<file path="config.mk">
export PLATFORM = asap7
export DESIGN_NAME = alu_req_arbiter
export DESIGN_NICKNAME = d
export VERILOG_FILES = /design/src/rtl/alu_req_arbiter.sv
export SDC_FILE = /design/constraint.sdc
export NUM_CORES = 1
export LEC_CHECK = 0
export BUFFER_PORTS_ARGS = -buffer_cell BUFx2_ASAP7_75t_R
export CAP_MARGIN = 30
export CORE_MARGIN = 1
export CORE_UTILIZATION = 52
export CORNER = WC
export CTS_CLUSTER_DIAMETER = 10
export CTS_CLUSTER_SIZE = 16
export DETAILED_ROUTE_END_ITERATION = 16
export PLACE_DENSITY_LB_ADDON = 0.3
export SLEW_MARGIN = 40
export SYNTH_ARGS = -nofsm -noshare
export SYNTH_HDL_FRONTEND = slang
export SYNTH_SLANG_ARGS = --single-unit
</file>
<file path="constraint.sdc">
# times in ps, capacitances in fF
create_clock -name CLK -period 940 [get_ports CLK]
set_input_delay 47 -clock CLK [delete_from_list [all_inputs] [get_ports CLK]]
set_output_delay 47 -clock CLK [all_outputs]
set_load 1 [all_outputs]
</file>
<file path="src/rtl/alu_req_arbiter.sv">
// ---------------------------------------------------------------------------
// alu_req_arbiter
//
// Two-port request arbiter and sequencer in front of the shared ALU. Each
// requester offers one operation over a valid/ready handshake. The arbiter
// grants the ALU round-robin, one operation at a time. For each granted
// operation it:
//   - drives the registered operands and opcode to the ALU,
//   - waits out the ALU output latency,
//   - captures the result bus selected by the opcode group,
//   - returns the result on a single backpressured response port.
//
// Parameters
//   WIDTH    operand/result width, must match the ALU data path
//   ALU_LAT  ALU output register latency in cycles, legal range 1..7
//
// Ports
//   CLK, RST                 clock, synchronous active-high reset
//   ReqN_Valid/ReqN_Ready    request handshake for requester N (0/1)
//   ReqN_A, ReqN_B, ReqN_FUN request operands and ALU opcode
//   Rsp_Valid/Rsp_Ready      response handshake
//   Rsp_ID                   requester that issued the operation
//   Rsp_Data                 captured result
//   Rsp_Carry                ALU carry, arithmetic group only
//   Rsp_Err                  selected unit flag was low at capture
//   ALU_A, ALU_B, ALU_FUN    registered operands/opcode towards the ALU
//   *_OUT, *_Flag, Carry_OUT ALU result buses and flags
// ---------------------------------------------------------------------------
module alu_req_arbiter #(
    parameter int unsigned WIDTH   = 16,
    parameter int unsigned ALU_LAT = 1
) (
    input  logic             CLK,
    input  logic             RST,

    // Requester 0
    input  logic             Req0_Valid,
    output logic             Req0_Ready,
    input  logic [WIDTH-1:0] Req0_A,
    input  logic [WIDTH-1:0] Req0_B,
    input  logic [3:0]       Req0_FUN,

    // Requester 1
    input  logic             Req1_Valid,
    output logic             Req1_Ready,
    input  logic [WIDTH-1:0] Req1_A,
    input  logic [WIDTH-1:0] Req1_B,
    input  logic [3:0]       Req1_FUN,

    // Response port
    output logic             Rsp_Valid,
    input  logic             Rsp_Ready,
    output logic             Rsp_ID,
    output logic [WIDTH-1:0] Rsp_Data,
    output logic             Rsp_Carry,
    output logic             Rsp_Err,

    // ALU drive
    output logic [WIDTH-1:0] ALU_A,
    output logic [WIDTH-1:0] ALU_B,
    output logic [3:0]       ALU_FUN,

    // ALU results
    input  logic [WIDTH-1:0] Arith_OUT,
    input  logic [WIDTH-1:0] Logic_OUT,
    input  logic [WIDTH-1:0] CMP_OUT,
    input  logic [WIDTH-1:0] Shift_OUT,
    input  logic             Carry_OUT,
    input  logic             Arith_Flag,
    input  logic             Logic_Flag,
    input  logic             CMP_Flag,
    input  logic             Shift_Flag
);

    typedef enum logic [1:0] {
        StIdle,
        StExec,
        StResp
    } state_e;

    // Opcode 4'b1000 is the ALU NOP; the ALU idles on it between operations.
    localparam logic [3:0] FunNop = 4'b1000;
    // Exec counter value at which the ALU output is known to be registered.
    localparam logic [2:0] LatCnt = 3'(ALU_LAT);

    state_e           state_q;
    logic [2:0]       cnt_q;
    logic [2:0]       cnt_d;
    logic             rr_ptr_q;
    logic             id_q;

    logic [WIDTH-1:0] alu_a_q;
    logic [WIDTH-1:0] alu_b_q;
    logic [3:0]       alu_fun_q;

    logic             rsp_valid_q;
    logic             rsp_id_q;
    logic [WIDTH-1:0] rsp_data_q;
    logic             rsp_carry_q;
    logic             rsp_err_q;

    // Arbitration and capture-selection helpers.
    logic             any_valid;
    logic             grant_id;
    logic             accept;
    logic [WIDTH-1:0] grant_a;
    logic [WIDTH-1:0] grant_b;
    logic [3:0]       grant_fun;
    logic [WIDTH-1:0] rsp_data_d;
    logic             rsp_carry_d;
    logic             rsp_err_d;

    // -----------------------------------------------------------------------
    // Grant: a lone valid wins outright; on contention rr_ptr picks.
    // -----------------------------------------------------------------------
    always_comb begin
        any_valid = Req0_Valid | Req1_Valid;
        if (Req0_Valid && Req1_Valid) begin
            grant_id = rr_ptr_q;
        end else begin
            grant_id = Req1_Valid;
        end

        if (grant_id) begin
            grant_a   = Req1_A;
            grant_b   = Req1_B;
            grant_fun = Req1_FUN;
        end else begin
            grant_a   = Req0_A;
            grant_b   = Req0_B;
            grant_fun = Req0_FUN;
        end
    end

    // Ready is combinational from the registered state; it is forced low
    // while reset is asserted so nothing can handshake during reset.
    assign accept     = (state_q == StIdle) & any_valid & ~RST;
    assign Req0_Ready = accept & ~grant_id;
    assign Req1_Ready = accept & grant_id;

    // -----------------------------------------------------------------------
    // Result selection by opcode group. Carry only has meaning for the
    // arithmetic unit, so it is masked for every other group.
    // -----------------------------------------------------------------------
    always_comb begin
        rsp_data_d  = Arith_OUT;
        rsp_carry_d = 1'b0;
        rsp_err_d   = 1'b0;
        unique case (alu_fun_q[3:2])
            2'b00: begin
                rsp_data_d  = Arith_OUT;
                rsp_carry_d = Carry_OUT;
                rsp_err_d   = ~Arith_Flag;
            end
            2'b01: begin
                rsp_data_d = Logic_OUT;
                rsp_err_d  = ~Logic_Flag;
            end
            2'b10: begin
                rsp_data_d = CMP_OUT;
                rsp_err_d  = ~CMP_Flag;
            end
            2'b11: begin
                rsp_data_d = Shift_OUT;
                rsp_err_d  = ~Shift_Flag;
            end
            default: begin
                rsp_data_d  = Arith_OUT;
                rsp_carry_d = 1'b0;
                rsp_err_d   = 1'b0;
            end
        endcase
    end

    assign cnt_d = cnt_q + 3'd1;

    // -----------------------------------------------------------------------
    // Sequencer FSM with registered outputs.
    // -----------------------------------------------------------------------
    always_ff @(posedge CLK) begin
        if (RST) begin
            state_q     <= StIdle;
            cnt_q       <= '0;
            rr_ptr_q    <= 1'b0;
            id_q        <= 1'b0;
            alu_a_q     <= '0;
            alu_b_q     <= '0;
            alu_fun_q   <= FunNop;
            rsp_valid_q <= 1'b0;
            rsp_id_q    <= 1'b0;
            rsp_data_q  <= '0;
            rsp_carry_q <= 1'b0;
            rsp_err_q   <= 1'b0;
        end else begin
            case (state_q)
                StIdle: begin
                    if (any_valid) begin
                        alu_a_q   <= grant_a;
                        alu_b_q   <= grant_b;
                        alu_fun_q <= grant_fun;
                        // The ID is held privately until capture so the
                        // response fields never move before Rsp_Valid.
                        id_q      <= grant_id;
                        cnt_q     <= '0;
                        rr_ptr_q  <= ~grant_id;
                        state_q   <= StExec;
                    end
                end

                StExec: begin
                    if (cnt_q == LatCnt) begin
                        rsp_valid_q <= 1'b1;
                        rsp_id_q    <= id_q;
                        rsp_data_q  <= rsp_data_d;
                        rsp_carry_q <= rsp_carry_d;
                        rsp_err_q   <= rsp_err_d;
                        state_q     <= StResp;
                    end else begin
                        cnt_q <= cnt_d;
                    end
                end

                StResp: begin
                    // Held indefinitely under backpressure; the ALU keeps its
                    // operands until the response is gone.
                    if (Rsp_Ready) begin
                        rsp_valid_q <= 1'b0;
                        alu_a_q     <= '0;
                        alu_b_q     <= '0;
                        alu_fun_q   <= FunNop;
                        state_q     <= StIdle;
                    end
                end

                default: begin
                    state_q <= StIdle;
                end
            endcase
        end
    end

    assign ALU_A     = alu_a_q;
    assign ALU_B     = alu_b_q;
    assign ALU_FUN   = alu_fun_q;

    assign Rsp_Valid = rsp_valid_q;
    assign Rsp_ID    = rsp_id_q;
    assign Rsp_Data  = rsp_data_q;
    assign Rsp_Carry = rsp_carry_q;
    assign Rsp_Err   = rsp_err_q;

endmodule
</file>
**After elaboration in Yosys (flattened, before gate mapping)**

Index checks and enable logic that the tools add are counted.

- Shifts and indexed selects: 0
- Eq/ne operators: 10
- Reduce and logical (&&, ||, !) cells: 12
- Bitwise logic cells: 11
- $mul: 0
- $lt $le $gt $ge: 0
- Multiplexer cells: 25
- Add/sub/neg operators: 1
- Div/mod/pow operators: 0

Operator list:

| kind | number |
|---|---|
| 2-to-1 mux 16 bit | 5 |
| case mux 16 bit (2 select lines) | 2 |
| case mux 16 bit (4 select lines) | 1 |
| 2-to-1 mux 4 bit | 3 |
| AND reduction 3 bit | 4 |
| != test 2 bit (second input constant) | 4 |
| case mux 4 bit (2 select lines) | 1 |
| == test 2 bit (second input constant) | 3 |
| 2-to-1 mux 2 bit | 3 |
| 2-to-1 mux 3 bit | 2 |
| inverter 1 bit | 6 |
| case mux 2 bit (3 select lines) | 1 |
| case mux 3 bit (2 select lines) | 1 |
| nonzero test 2 bit | 3 |
| AND 1 bit | 4 |
| == test 2 x 1 -> 1 bit (second input constant) | 2 |
| zero test 2 bit | 2 |
| 2-to-1 mux 1 bit | 4 |
| case mux 1 bit (4 select lines) | 1 |
| AND reduction 2 bit | 2 |
| adder 3 x 1 -> 3 bit (second input constant) | 1 |
| == test 3 x 1 -> 1 bit (second input constant) | 1 |
| case mux 1 bit (2 select lines) | 1 |
| logical AND 1 bit | 1 |
| bitwise OR 1 bit | 1 |

- Register bits after elaboration: 63
- Logic and storage cells: 71
- Output and inout port bits: 58
- Bits in writable memories: 0
- Bits in latches: 0
- ROM bits: 0
- Memories kept: 0

**Longest topological paths before layout**

- Depth in word-level cells: 5
- Depth in mapped cells: 7
- Mapped depth without buffers: 4

**Worst setup path after synthesis**

No wires, ideal clock.

- Path type: reg-to-reg
- Start: register state_q[1]
- End: register rsp_err_q, in the netlist Rsp_Err
- Path buffers: 2
- Cell stages (with the launch flop): 7
- Slack: 576.9 ps
- Clock period less this slack: 363.1 ps
- Setup time: 7.9 ps
- Arrival: 355.2 ps
- Required time: 932.1 ps
- Cell sequence: DFFHQNx1 BUFx12f INVx4 OR5x1 OR3x1 OA211x2 BUFx6f

- Word-level cells in the longest chain between the ends: 2

Ends and longest elaborated chain:

| element | RTL line | text |
|---|---|---|
| start, declared | 86 | `state_e state_q;` |
| start signal, assigned | 182 | `state_q <= StIdle;` |
| start signal, assigned | 206 | `state_q <= StExec;` |
| start signal, assigned | 217 | `state_q <= StResp;` |
| == test 2 x 1 -> 1 bit | 195 | `case (state_q)` |
| AND reduction 2 bit (no source line) | - |  |
| end signal, assigned | 216 | `rsp_err_q <= rsp_err_d;` |
| end, declared | 100 | `logic rsp_err_q;` |

No other way between the ends.
A chain may end at the register's enable or synchronous reset.

**Worst setup path in the final report**

- Start: register state_q[1]
- End: output Req0_Ready

- Word-level cells in the longest chain between the ends: 4

Ends and longest elaborated chain:

| element | RTL line | text |
|---|---|---|
| zero test 2 bit | 137 | `assign accept = (state_q == StIdle) & any_valid & ~RST;` |
| AND 1 bit (2 in series) | 137 |  |
| AND 1 bit | 138 | `assign Req0_Ready = accept & ~grant_id;` |
| end, declared | 38 | `output logic Req0_Ready,` |

No other way between the ends.

==> qor.yml <==
core-area_um2: 102
drtAntennaViolNets: 0
arrival_ps: 519
finClkSkew_ps: 10.3
die_area_um2: 150
hold_path.class: "in -> reg"
grt_max_degree: 47
power.total_w: 0.000162
syn_area_um2: 54.8
dp_hpwl_um: 1010
grtUsageTotal: 0.105
fp.dieH_um: 12.3
tightest_slew_ps: 175
drc_errors: 0
m2Wirelength_um: 443
layout-drive-gt1-share: 0.444
cts_resized: 0
dp.cells: 693
pwr_density_cell_nw_per_um2: 2390
ys_seq_area_frac: 0.335
period_needed_ps: 566
portBuffers: 203
gp_congestion: 0.565
diodes: 0
status: "completed"
syn2layout_area_growth_pct: 24.1
die_w_um: 12.3
post-route-util: 0.667
std_cell_rows: 37
worstPathMaxFanout: 38
synth.area.top_cells: "DFFHQNx1, AO21x1, BUFx2, AO32x1, OAI21x1"
fmax_mhz: 1770
slew-limit-headroom: 0.453
initial_core_util: 0.538
cts_tree: "built"
ys_ff_latch: 63
cts_inserted_buffers: 9
hold_viol: 0
mostFrequentLayoutCell: "BUFx2"
drtPass1Iterations: 4
io-pin-count: 204
path_class: "reg -> out"
hold_buffers: 2
grt_pass1_wl_um: 2080
nFillCells: 610
drtIter0Drc: 103
maxSlewViolCount: 0
final_cells: 713
cts.sinks: 63
async_reset_ff_frac: 0
regArea_um2: 18.4
yosys_warnings: 1
insertion_delay_ps: 92
rsz0062_at_grt: "no"
clockRootBuffer: "BUFx2"
synth_top_cell_area_share: 0.335
vias: 4803
clockBufferDepth: 2
grt-ovfl-total: 0
setup-violations-final: 0
multiInputGateArea_um2: 26.8
routed.top_layer: "M5"
synth_ff_type: "DFFHQNx1"
postCtsSetupRepairBufs: 0
setup-tns-final_ps: 0
grt_pass1_vias: 4725
nNetsFinal: 780
peakVddDrop_uv: 930
final_cell_mix: "BUFx2, INVx1, DFFHQNx1, AO21x1, AND3x1"
wire_per_inst_um: 1.85
finalCritPeriodShare: 0.602
viasPerCell: 6.74
route.m4.wl_um: 206
syn_inst: 488
yosysTopAreaCell: "DFFHQNx1"
synth_nets: 634
dr_wl_m3_um: 580
ys_types: 29
worstSetupEndpointType: "output port"
cp.required_ps: 893
htreeDepth: 3
power.leakage_nw: 841
wirelength_um: 1320
cap_violations: 0
startpoint_type: "flip-flop"
postSynthAreaPerCell_um2: 0.112
cts.clk_slew.worst_paths_ps: 50
==> logic make-up (layout without fill, tap and decap cells) <==
logic type	after synthesis	after routing	synth area share
compound gates	154	154	0.299
flops	63	63	0.335
simple gates	112	112	0.186
xor+xnor	1	1	0.00293
buf+inv	158	309	0.177
==> final cells by class <==
type / instances / area share
Multi-Input combinational cell: 267 / 0.393
Clock buffer: 15 / 0.0212
Inverter: 81 / 0.0538
Timing Repair Buffer: 212 / 0.228
Tap cell: 74 / 0.0317
Sequential cell: 63 / 0.271
Clock inverter: 1 / 0.00150
==> cell usage after synthesis (2+ instances only) <==
cell,n
OA21x2,5
NOR2x1,3
BUFx3,11
NAND2x1,23
OR3x1,18
AO21x1,54
AND4x1,3
OAI22x1,2
OR2x2,16
OAI21x1,33
BUFx2,64
AO32x1,35
AOI21x1,2
DFFHQNx1,63
AND5x1,2
OA211x2,22
INVx2,2
AND3x1,39
AND2x2,5
INVx1,77
==> layer usage <==
metal	up-vias	global-route usage
M7	-	0
M6	0	0
M5	0	0.0448
M4	108	0.0606
M3	394	0.200
M2	2376	0.213
M1	1925	-
==> worst paths after layout <==
kind	from	endpoint	slack [ps]	cells past startpoint
worst max-delay path	state_q[1]$_SDFFE_PP0P_	Req0_Ready	374	4
worst max register to register	state_q[1]$_SDFFE_PP0P_	ALU_FUN[2]$_SDFFE_PP0P_	467	5
worst min register to register	Rsp_Data[15]$_SDFFE_PP0P_	Rsp_Data[15]$_SDFFE_PP0P_	93	2
worst min-delay path	Arith_OUT[0]	Rsp_Data[0]$_SDFFE_PP0P_	6	4
==> stage by stage <==
stage | instance area, um^2 | setup slack (ps) | hold slack, ps
floorplan | 54.8 | 577 | 60.5
global placement | 66.1 | 463 | 90.5
detailed placement | 66.1 | 480 | 92.8
CTS | 67.8 | 375 | 1.68
global route | 68.0 | 351 | 0.0392
finish | 68.0 | 374 | 6.28
==> where the power goes <==
group	leakage, nW	switching, W	total (W)	internal, W
registers	170	0.00000324	0.0000732	0.0000697
clock network	24.4	0.0000215	0.0000412	0.0000196
logic	646	0.0000223	0.0000481	0.0000251
total	841	0.0000471	0.000162	0.000114
==> critical path, stage by stage (launching register included) <==
cell	delay, ps
DFFHQNx1	146
OA211x2	154
AND2x2	63
AND2x2	31
BUFx2	30
==> flip-flops by register name, indices dropped and copies added (netlist names) <==
signal,flops
Rsp_Valid,1
Rsp_ID,1
ALU_B,16
Rsp_Data,16
Rsp_Carry,1
rr_ptr_q,1
Rsp_Err,1
cnt_q,3
id_q,1
ALU_A,16
state_q,2
ALU_FUN,4
Power figures use the tool's default switching activity.
